`config.mk`:
```
export PLATFORM = asap7
export DESIGN_NAME = hpdcache_core_rsp_fifo
export DESIGN_NICKNAME = d
export VERILOG_FILES = /design/src/rtl/hpdcache_core_rsp_fifo.sv
export SDC_FILE = /design/constraint.sdc
export NUM_CORES = 1
export LEC_CHECK = 0
export BUFFER_PORTS_ARGS = -buffer_cell BUFx2_ASAP7_75t_R
export CAP_MARGIN = 20
export CELL_PAD_IN_SITES_DETAIL_PLACEMENT = 0
export CELL_PAD_IN_SITES_GLOBAL_PLACEMENT = 1
export CORE_MARGIN = 1
export CORE_UTILIZATION = 40
export CORNER = TC
export CTS_CLUSTER_DIAMETER = 5
export DETAILED_ROUTE_END_ITERATION = 10
export GPL_TIMING_DRIVEN = 0
export PLACE_DENSITY = 0.74
export SLEW_MARGIN = 20
export SYNTH_ARGS = -nofsm -noshare
export SYNTH_HDL_FRONTEND = slang
export SYNTH_SLANG_ARGS = --single-unit
```
`constraint.sdc`:
```
# times in ps, capacitances in fF
create_clock -name clk_i -period 530 [get_ports clk_i]
set_clock_uncertainty 15 [all_clocks]
set_input_delay 79.5 -clock clk_i [delete_from_list [all_inputs] [get_ports clk_i]]
set_output_delay 79.5 -clock clk_i [all_outputs]
set_load 1 [all_outputs]
```
`src/rtl/hpdcache_core_rsp_fifo.sv`:
```
// Purpose : response buffer from the refill handler (producer) to the core response port (consumer).
// Latency : 0 cycles through the empty-buffer bypass when FEEDTHROUGH=1, otherwise 1 cycle minimum.
// Backpr. : w_ready_o drops only when all DEPTH entries are stored; it never looks at r_ready_i.
//
// Ports:
//   clk_i, rst_i         clock, asynchronous active-high reset
//   w_i/w_ready_o/wdata_i  producer valid/ready/payload
//   r_o/r_ready_i/rdata_o  consumer valid/ready/payload
//   usage_o              registered count of stored entries (bypassed payloads excluded)
//   max_usage_o          high-water mark of usage_o      (only with HPDCACHE_CORE_RSP_FIFO_STATS_EN)
//   stall_cnt_o          saturating producer stall count (only with HPDCACHE_CORE_RSP_FIFO_STATS_EN)
//
// Optional statistics are enabled by defining HPDCACHE_CORE_RSP_FIFO_STATS_EN.
module hpdcache_core_rsp_fifo #(
  parameter int unsigned DEPTH       = 4,
  parameter int unsigned DATA_WIDTH  = 64,
  parameter bit          FEEDTHROUGH = 1'b1
) (
  input  logic                         clk_i,
  input  logic                         rst_i,

  input  logic                         w_i,
  output logic                         w_ready_o,
  input  logic [DATA_WIDTH-1:0]        wdata_i,

  output logic                         r_o,
  input  logic                         r_ready_i,
  output logic [DATA_WIDTH-1:0]        rdata_o,

  output logic [$clog2(DEPTH+1)-1:0]   usage_o
`ifdef HPDCACHE_CORE_RSP_FIFO_STATS_EN
  ,
  output logic [$clog2(DEPTH+1)-1:0]   max_usage_o,
  output logic [15:0]                  stall_cnt_o
`endif
);

  localparam int unsigned CNT_W = $clog2(DEPTH + 1);
  // A single-entry buffer still needs a 1-bit pointer; it simply never leaves 0.
  localparam int unsigned PTR_W = (DEPTH > 1) ? $clog2(DEPTH) : 1;

  localparam logic [CNT_W-1:0] FULL_CNT = CNT_W'(DEPTH);
  localparam logic [PTR_W-1:0] LAST_PTR = PTR_W'(DEPTH - 1);

  logic [DATA_WIDTH-1:0] mem [DEPTH];

  logic [PTR_W-1:0] wptr_q, wptr_d;
  logic [PTR_W-1:0] rptr_q, rptr_d;
  logic [CNT_W-1:0] count_q, count_d;

  logic empty;
  logic full;
  logic bypass;
  logic push;
  logic pop;

  assign empty = (count_q == '0);
  assign full  = (count_q == FULL_CNT);

  // Ready is a pure function of occupancy so the producer never sees a
  // combinational path from the consumer's ready.
  assign w_ready_o = !full;

  // With feedthrough, a producer valid is visible to the consumer even when
  // nothing is stored; that is also why r_o follows w_i while in reset.
  assign r_o     = !empty || (FEEDTHROUGH && w_i);
  assign rdata_o = empty ? wdata_i : mem[rptr_q];

  // Bypass only ever happens on an empty buffer, so it cannot overtake a
  // stored response. A bypassed payload touches no state at all.
  assign bypass = FEEDTHROUGH && empty && w_i && r_ready_i;

  // A push is any accepted producer beat that was not consumed by the bypass.
  // A pop only takes from storage; the bypass consumer beat is not a pop.
  assign push = w_i && w_ready_o && !bypass;
  assign pop  = r_ready_i && !empty;

  // Pointers wrap by comparison so that non power-of-two depths work.
  always_comb begin
    wptr_d  = wptr_q;
    rptr_d  = rptr_q;
    count_d = count_q;

    if (push) begin
      wptr_d = (wptr_q == LAST_PTR) ? '0 : wptr_q + PTR_W'(1);
    end

    if (pop) begin
      rptr_d = (rptr_q == LAST_PTR) ? '0 : rptr_q + PTR_W'(1);
    end

    unique case ({push, pop})
      2'b10:   count_d = count_q + CNT_W'(1);
      2'b01:   count_d = count_q - CNT_W'(1);
      default: count_d = count_q;
    endcase
  end

  always_ff @(posedge clk_i or posedge rst_i) begin
    if (rst_i) begin
      wptr_q  <= '0;
      rptr_q  <= '0;
      count_q <= '0;
    end else begin
      wptr_q  <= wptr_d;
      rptr_q  <= rptr_d;
      count_q <= count_d;
    end
  end

  // Payload storage carries no reset; entries are only ever read after
  // being written, as guarded by count_q.
  always_ff @(posedge clk_i) begin
    if (push) begin
      mem[wptr_q] <= wdata_i;
    end
  end

  assign usage_o = count_q;

`ifdef HPDCACHE_CORE_RSP_FIFO_STATS_EN
  logic [CNT_W-1:0] max_usage_q;
  logic [15:0]      stall_cnt_q;

  // High-water mark follows the registered count, so it lags count by a cycle.
  always_ff @(posedge clk_i or posedge rst_i) begin
    if (rst_i) begin
      max_usage_q <= '0;
    end else if (count_q > max_usage_q) begin
      max_usage_q <= count_q;
    end
  end

  // A stall is a cycle where the producer offers a response the buffer cannot take.
  always_ff @(posedge clk_i or posedge rst_i) begin
    if (rst_i) begin
      stall_cnt_q <= '0;
    end else if (w_i && !w_ready_o && (stall_cnt_q != 16'hFFFF)) begin
      stall_cnt_q <= stall_cnt_q + 16'd1;
    end
  end

  assign max_usage_o = max_usage_q;
  assign stall_cnt_o = stall_cnt_q;
`else
  // Statistics counters are not built in this configuration.
`endif

endmodule

```
==> reports/qor.yml, run 1 <==
placement:
  io_buffers: 135
  gp_congestion: 0.562
  dp_slack_ps: 150
  place.detailed.hpwl_mm: 3.80
hold_path:
  hp-class: "primary input to async pin"
synth:
  synthAdderAreaFrac: 0
  yosysWarnings: 1
  synth_area_um2: 201
  ys_ff_latch: 263
  synthXorXnorAreaFrac: 0.00318
  synth_cell_type_count: 25
  synth_comb_area_leader: "compound AO/OA/AOI/OAI gates"
  synth_compound_gate_area_share: 0.237
  yosysSeqAreaShare: 0.384
  syn-instance-count: 1634
  synth_simple_gate_area_frac: 0.230
  synth_area_per_cell_um2: 0.123
setup_path:
  crit_path_end_kind: "primary output"
  critical_path_arrival_ps: 383
  cp_slowest_cell: "DFFASRHQNx1"
  cp_cell_sequence: "AND3x1, BUFx2, BUFx2, OR3x1, OA21x2, BUFx2"
  cp.required_ps: 436
  cpPeakStageDelay_ps: 83
  crit_fanout: 10
  worstSetupStartpointType: "register"
  critPathKind: "register to primary output"
  cpMostUsedCell: "BUFx2"
clock_network:
  root_buffer: "BUFx8"
  cts_buffers: 43
  cts_max_path_buffers: 3
  htree_levels: 2
  clk-insertion-delay-late_ps: 92
  postCtsSetupRepairBufs: 0
  ctsResizeCount: 0
  clock_sinks: 263
  clk_pin_slew_ps: 10
  tritoncts: "done"
drt:
  drt_pre_antenna_iters: 4
  remaining_drc_errors: 0
  totalWireLength_mm: 5.42
  viasPerCell: 7.84
  wl_per_cell_um: 2.69
  ant_nets: 0
  first_iter_violations: 324
  vias: 15814
layout:
  n_antenna_cell: 0
  fin_nets: 1889
  final_common_cell: "INVx1"
  layout_common_cells: "INVx1, BUFx2, AND4x1"
  drive_gt1_frac: 0.439
  syn_to_final_growth_pct: 17.3
  nFillCells: 2670
timing:
  timing.final.max_slew_violations: 0
  setup_slack_ps: 52.4
  post-route-period-util: 0.901
  setup_tns_ps: 0
  setup_viol: 0
  worst_pin_slew_ps: 120
  rsz0062_at_grt: "no"
  finalHoldViolCount: 0
  period_minus_slack_ps: 478
  timing.hold.ws_ps: 7.39
  fmax_mhz: 2090
  slew_headroom: 0.625
run:
  maxCapViolations: 0
floorplanning:
  placementRows: 82
  die_area_um2: 598
  pin_count: 137
  coreArea_um2: 496
  start_util: 0.406
  die_y_um: 24.4
  fp.dieW_um: 24.4
global_routing:
  grt_max_degree: 12
  grt_use_total: 0.109
  first_global_vias: 14353
  grt_pass1_wl_mm: 8.11
  gr-total-overflow: 0
power_and_ir_drop:
  max-vdd-ir-drop_uv: 4520
  power_per_cell_area_mw_per_mm2: 19200
  power_leakage_nw: 218
status:
  status: "finished, final reports clean"
critical path: cells and delay by family, from the launching register on:
kind | cells | cell delay, ps
compound gates | 1 | 23
simple gates | 2 | 71
flops | 1 | 83
buf+inv | 3 | 106
cell usage after synthesis:
library cell / number / share of area
AO21x1: 38 / 0.016
OA21x2: 66 / 0.033
BUFx2: 117 / 0.042
BUFx3: 18 / 0.0078
OA211x2: 128 / 0.074
INVx1: 265 / 0.058
NAND3x2: 4 / 0.0058
AND3x1: 6 / 0.0026
AOI21x1: 1 / 0.00058
BUFx6f: 11 / 0.0080
XNOR2x2: 4 / 0.0032
AND4x1: 257 / 0.13
NAND2x1: 130 / 0.056
OR2x2: 3 / 0.0013
TIEHIx1: 1 / 0.00022
DFFASRHQNx1: 7 / 0.013
NOR2x1: 6 / 0.0026
AO21x2: 221 / 0.11
AO222x2: 1 / 0.00087
AND2x2: 2 / 0.00087
NAND2x2: 1 / 0.00072
DFFHQNx1: 256 / 0.37
INVx3: 1 / 0.00036
OR3x1: 67 / 0.029
BUFx12f: 23 / 0.030
registers in the layout (all words and copies together) (netlist names):
name / cells
mem: 256
usage_o: 3
rptr_q: 2
wptr_q: 2
per-layer routing:
layer / global-route usage / wire length, um
M2: 0.261 / 2210
M3: 0.218 / 2580
M4: 0.0260 / 488
M5: 0.0234 / 147
M6: 0 / 0
M7: 0 / 0
what timing repair did:
item	4_1_cts	5_1_grt
endpoints found under the hold margin	7	0
endpoints found under the setup margin	0	0
hold buffers	1	0
worst paths after layout:
kind / cells past startpoint / slack, ps / to / start
max: 6 / 52 / rdata_o[35] / usage_o[0]$_DFFE_PP0P_
min: 3 / 7 / usage_o[0]$_DFFE_PP0P_ / rst_i
max reg2reg: 6 / 209 / mem[3][13]$_DFFE_PP_ / usage_o[0]$_DFFE_PP0P_
min reg2reg: 2 / 51 / mem[1][63]$_DFFE_PP_ / mem[1][63]$_DFFE_PP_
max in group asynchronous: 3 / 468 / wptr_q[0]$_DFFE_PP0P_ / rst_i
min in group clk_i: 3 / 14 / mem[0][27]$_DFFE_PP_ / wdata_i[27]
kinds of logic (layout without fill, tap and decap cells):
family,after synthesis,count (layout)
AND/OR/NAND/NOR,476,476
XOR/XNOR,4,4
other,1,7
AO/OA/AOI/OAI,455,455
flip-flops,263,263
buffers and inverters,435,649
power breakdown:
part / leakage (nW) / switching [mW] / total [mW] / internal [mW]
combinational: 128 / 1.02 / 2.23 / 1.20
clock: 30.4 / 0.315 / 1.07 / 0.755
sequential: 59.9 / 0.136 / 1.25 / 1.11
per-stage QoR:
stage | instance area (um2) | cells | power, mW | util
6_report | 236 | 2018 | 4.55 | 0.476
5_1_grt | 236 | 2018 | 4.70 | 0.476
4_1_cts | 236 | 2018 | 4.56 | 0.476
3_5_place_dp | 216 | 1939 | 3.49 | 0.436
3_3_place_gp | 216 | 1939 | 3.48 | 0.436
2_1_floorplan | 202 | 1640 | 3.02 | -
cell type report:
class                      instances  area [um2]  area share
multi-input combinational        935        94.7       0.401
clock inverter                     9        1.02     0.00432
sequential                       263        77.3       0.327
tap                              164        4.78      0.0202
tie                                7       0.306     0.00130
clock buffer                      69        18.9      0.0800
timing repair buffer             136        9.91      0.0419
buffer                           169        17.7      0.0751
inverter                         266        11.7      0.0493
(Power assumes the default switching activity.)
==> run 2: changes to the inputs <==
- REMOVE_ABC_BUFFERS: not set -> 1
==> run 2 against run 1 <==
Effect of this change:
- final area down 0.85%
- hold slack improved by 4.2 ps
- sequential share of layout area increased by 0.28 points
- critical endpoint is now rdata_o[3]
- register-to-register slack got worse by 160 ps
- critical path type unchanged
- highest routed layer unchanged
==> reports/qor.yml, run 2 (same netlist as run 1, synthesis figures left out) <==
timing:
  timing.hold.ws_ps: 11.6
  rsz0062_at_grt: "no"
  worst_pin_slew_ps: 141
  slew_headroom: 0.560
  timing.final.max_slew_violations: 0
  period_minus_slack_ps: 511
  fmax_mhz: 1960
  finalHoldViolCount: 0
  post-route-period-util: 0.965
  setup_viol: 0
  setup_tns_ps: 0
  setup_slack_ps: 18.6
power_and_ir_drop:
  power_mw: 4.53
  netSwitchingPower_mw: 1.44
  power.share.sequential: 0.277
  power_leakage_nw: 220
  combPwrFrac: 0.495
  internal_power_mw: 3.09
  max-vdd-ir-drop_uv: 4520
  p_sw_frac: 0.319
  pwr-share-clk: 0.228
  power_per_cell_area_mw_per_mm2: 19300
setup_path:
  crit_fanout: 25
  cpPeakStageDelay_ps: 78
  critPathKind: "register to primary output"
  critical_path_arrival_ps: 417
  crit_family: "buffers and inverters"
  crit_path_end_kind: "primary output"
  cpMostUsedCell: "BUFx12f"
  path_buf_inv: 5
  cp_cell_sequence: "BUFx10, BUFx12f, BUFx6f, BUFx12f, NAND2x1, OA211x2, OR3x1, OA21x2, BUFx2"
  cp_slowest_cell: "DFFASRHQNx1"
  cp.required_ps: 436
  worstSetupStartpointType: "register"
drt:
  vias: 15103
  wl_per_cell_um: 2.50
  ant_nets: 0
  first_iter_violations: 372
  remaining_drc_errors: 0
  totalWireLength_mm: 4.83
  viasPerCell: 7.82
  drt_pre_antenna_iters: 4
placement:
  place_inst: 1848
  placed_area_um2: 215
  io_buffers: 136
  gp_congestion: 0.512
  dp_slack_ps: 47.7
  place.detailed.hpwl_mm: 3.14
layout:
  syn_to_final_growth_pct: 16.3
  postLayoutCellArea_um2: 234
  final_common_cell: "INVx1"
  fin_cells: 1931
  final_util: 0.472
  layout_common_cells: "INVx1, AND4x1, DFFHQNx1"
  largest-register: "mem"
  n_antenna_cell: 0
  nFillCells: 2565
  drive_gt1_frac: 0.412
  fin_nets: 1802
  largest_register_ffs: 256
global_routing:
  gr-total-overflow: 0
  grt_max_degree: 87
  grt_use_total: 0.0968
  first_global_vias: 14031
  grt_pass1_wl_mm: 7.39
clock_network:
  cts_buffers: 42
  clock_sinks: 263
  htree_levels: 2
  tritoncts: "done"
  clk-insertion-delay-late_ps: 93
  cts_max_path_buffers: 3
  root_buffer: "BUFx8"
  clk_pin_slew_ps: 11
floorplanning:
  start_util: 0.406
  coreArea_um2: 496
  die_y_um: 24.4
  fp.dieW_um: 24.4
  placementRows: 82
  die_area_um2: 598
  pin_count: 137
run:
  maxCapViolations: 0
status:
  status: "finished, final reports clean"
hold_path:
  hp-class: "primary input to register"
run 2: cell types whose count changed in the layout (fill, tap and decap cells not counted), sizes merged:
cell	before	now
BUF	374	286
CKINVDC	1	0
INV	274	276
run 2: worst register-to-register path: cells and delay by family, from the launching register on:
kind	cells	stage delay, ps
AO/OA/AOI/OAI	2	95
AND/OR/NAND/NOR	2	67
flip-flops	1	92
buffers and inverters	5	192
run 2: metal layers:
metal / GRT usage / wire length [um]
M2: 0.234 / 1970
M3: 0.191 / 2280
M4: 0.0255 / 443
M5: 0.0209 / 147
M6: 0 / 0
M7: 0 / 0
run 2: power by group through the flow:
| stage | logic (mW) | clock network (mW) | registers, mW |
|---|---|---|---|
| finish | 2.24 | 1.03 | 1.26 |
| floorplan | 1.45 | 0 | 1.31 |
| global placement | 1.82 | 0 | 1.33 |
| global route | 2.36 | 1.06 | 1.27 |
| CTS | 2.25 | 1.04 | 1.26 |
| detailed placement | 2.23 | 0 | 1.28 |
run 2: worst paths after layout:
kind / slack [ps] / cells past startpoint / start / end
worst max-delay path: 19 / 9 / rptr_q[0]$_DFFE_PP0P_ / rdata_o[3]
worst min register to register: 51 / 2 / mem[1][63]$_DFFE_PP_ / mem[1][63]$_DFFE_PP_
worst min-delay path: 12 / 3 / wdata_i[43] / mem[0][43]$_DFFE_PP_
worst max register to register: 50 / 9 / usage_o[1]$_DFFE_PP0P_ / mem[2][3]$_DFFE_PP_
min in group asynchronous: 19 / 4 / rst_i / usage_o[1]$_DFFE_PP0P_
max in group asynchronous: 459 / 4 / rst_i / wptr_q[0]$_DFFE_PP0P_
run 2: timing repair:
action                                  in CTS  in global routing
resized for setup                            0                  4
setup buffers                                5                  3
endpoints found under the setup margin      20                 32
hold endpoints to repair                     7                  0
hold buffers                                 2                  0
run 2: area by class of cell:
cell class / count / area (um2) / share of cell area
Tie cell: 7 / 0.306 / 0.00131
Clock inverter: 10 / 0.948 / 0.00404
Tap cell: 164 / 4.78 / 0.0204
Clock buffer: 67 / 18.1 / 0.0771
Sequential cell: 263 / 77.3 / 0.330
Inverter: 266 / 11.7 / 0.0499
Timing Repair Buffer: 219 / 26.6 / 0.113
Multi-Input combinational cell: 935 / 94.7 / 0.404
==> run 3: changes to the inputs <==
- REMOVE_ABC_BUFFERS: 1 -> not set
- clock period: 530 -> 480 ps (I/O delays scaled with it)
==> run 3 against run 2 <==
Effect of this change:
- critical path depth decreased by 2
- via count increased by 5.1%
- utilization increased by 0.44 points
- total power increased by 11%
- setup slack got worse by 0.95 ps
- sequential share of layout area decreased by 0.30 points
- die area unchanged
- final area increased by 0.93%
- clock-buffer cell count increased by 2
- clock power increased by 15%
- combinational power increased by 9.8%
- first-iteration DRC count decreased by 3.8%
- critical endpoint is now rdata_o[35]
- largest power group unchanged
- highest routed layer unchanged
==> reports/qor.yml, run 3 (same netlist as run 1, synthesis figures left out) <==
status:
  status: "finished, final reports clean"
layout:
  final_util: 0.477
  largest_register_ffs: 256
  final_common_cell: "INVx1"
  fin_nets: 1891
  fin_cells: 2020
  syn_to_final_growth_pct: 17.4
  largest-register: "mem"
  layout_common_cells: "INVx1, BUFx2, AND4x1"
  postLayoutCellArea_um2: 237
  drive_gt1_frac: 0.440
  n_antenna_cell: 0
setup_path:
  worstSetupStartpointType: "register"
  r2r-end: "mem[3][13]$_DFFE_PP_"
  worstRegToRegCells: 7
  r2r-start: "usage_o[0]$_DFFE_PP0P_"
  crit_path_start: "usage_o[2]$_DFFE_PP0P_"
  critPathKind: "register to primary output"
  reg2reg_slack_ps: 164
  critical_path_arrival_ps: 375
  crit_path_end_kind: "primary output"
  cp.required_ps: 393
  crit_fanout: 10
  crit_path_end: "rdata_o[35]"
drt:
  ant_nets: 0
  first_iter_violations: 358
  drt_pre_antenna_iters: 4
  dr_wl_m3_mm: 2.58
  remaining_drc_errors: 0
  vias: 15876
  m2_length_mm: 2.21
  viasPerCell: 7.86
  wl_per_cell_um: 2.68
  wl_m4_um: 481
  totalWireLength_mm: 5.42
global_routing:
  grt_max_degree: 12
  grt_use_total: 0.109
  first_global_vias: 14353
  gr-total-overflow: 0
  grt_pass1_wl_mm: 8.11
timing:
  timing.hold.ws_ps: 6.28
  setup_tns_ps: 0
  setup_viol: 0
  slew_headroom: 0.722
  period_minus_slack_ps: 462
  setup_slack_ps: 17.7
  rsz0062_at_grt: "no"
  fmax_mhz: 2160
  timing.final.max_slew_violations: 0
  finalHoldViolCount: 0
  post-route-period-util: 0.963
  worst_pin_slew_ps: 89.1
placement:
  place.detailed.hpwl_mm: 3.80
  placed_area_um2: 216
  io_buffers: 135
  place_inst: 1939
  dp_slack_ps: 108
  gp_congestion: 0.562
clock_network:
  tritoncts: "done"
  root_buffer: "BUFx8"
  clk-insertion-delay-late_ps: 92
  cts_buffers: 43
  clk_pin_slew_ps: 11
  clock_sinks: 263
  htree_levels: 2
  cts_max_path_buffers: 3
floorplanning:
  placementRows: 82
  die_y_um: 24.4
  coreArea_um2: 496
  die_area_um2: 598
  start_util: 0.406
  pin_count: 137
  fp.dieW_um: 24.4
power_and_ir_drop:
  power_leakage_nw: 218
  power_mw: 5.02
  max-vdd-ir-drop_uv: 5000
  power_per_cell_area_mw_per_mm2: 21200
hold_path:
  hp-class: "primary input to register"
run:
  maxCapViolations: 0
==> run 3: cell types whose count changed in the layout (fill, tap and decap cells not counted), moves of 5 or more <==
cell and change:
BUFx2 +119, BUFx6f -27, BUFx12f +16, BUFx16f -14
BUFx3 +12, BUFx10 -10, BUFx12 -5, INVx5 -5
==> run 3: layout make-up <==
class                           count  area (um2)
Buffer                            169        17.7
Clock buffer                       69        18.9
Clock inverter                      9        1.02
Fill cell                        2674         260
Inverter                          266        11.7
Multi-Input combinational cell    935        94.7
Sequential cell                   263        77.3
Tap cell                          164        4.78
Tie cell                            7       0.306
Timing Repair Buffer              138        10.1
==> run 3: timing repair <==
| action | CTS | global route |
|---|---|---|
| setup buffers | 0 | 1 |
| hold buffers | 2 | 0 |
| gates resized for setup | 0 | 1 |
| setup endpoints to repair | 0 | 18 |
| hold endpoints to repair | 7 | 0 |
==> run 3: worst min-delay path by stage <==
stage	start	end	slack, ps	cells after the start
finish	wdata_i[43]	mem[0][43]$_DFFE_PP_	6	3
CTS	wdata_i[43]	mem[0][43]$_DFFE_PP_	2	3
global route	wdata_i[43]	mem[0][43]$_DFFE_PP_	1	3
detailed placement	mem[1][63]$_DFFE_PP_	mem[1][63]$_DFFE_PP_	50	2
floorplan	mem[1][63]$_DFFE_PP_	mem[1][63]$_DFFE_PP_	49	2
global placement	mem[1][63]$_DFFE_PP_	mem[1][63]$_DFFE_PP_	50	2
==> run 3: layer usage <==
layer,GRT usage,share of wire
M7,0,0
M6,0,0
M5,0.0234,0.027
M4,0.0260,0.089
M3,0.218,0.48
M2,0.261,0.41
==> run 3: worst max-delay path, cell delays in order, from the launching register on <==
cell	delay (ps)
DFFASRHQNx1	52
BUFx2	31
AND3x1	39
BUFx2	43
BUFx2	44
OR3x1	26
OA21x2	23
BUFx2	18
==> run 3: where the power goes <==
group          internal, mW  leakage (nW)  switching, mW
clock                 0.833          30.4          0.349
sequential             1.23          59.9          0.148
combinational          1.33           128           1.13
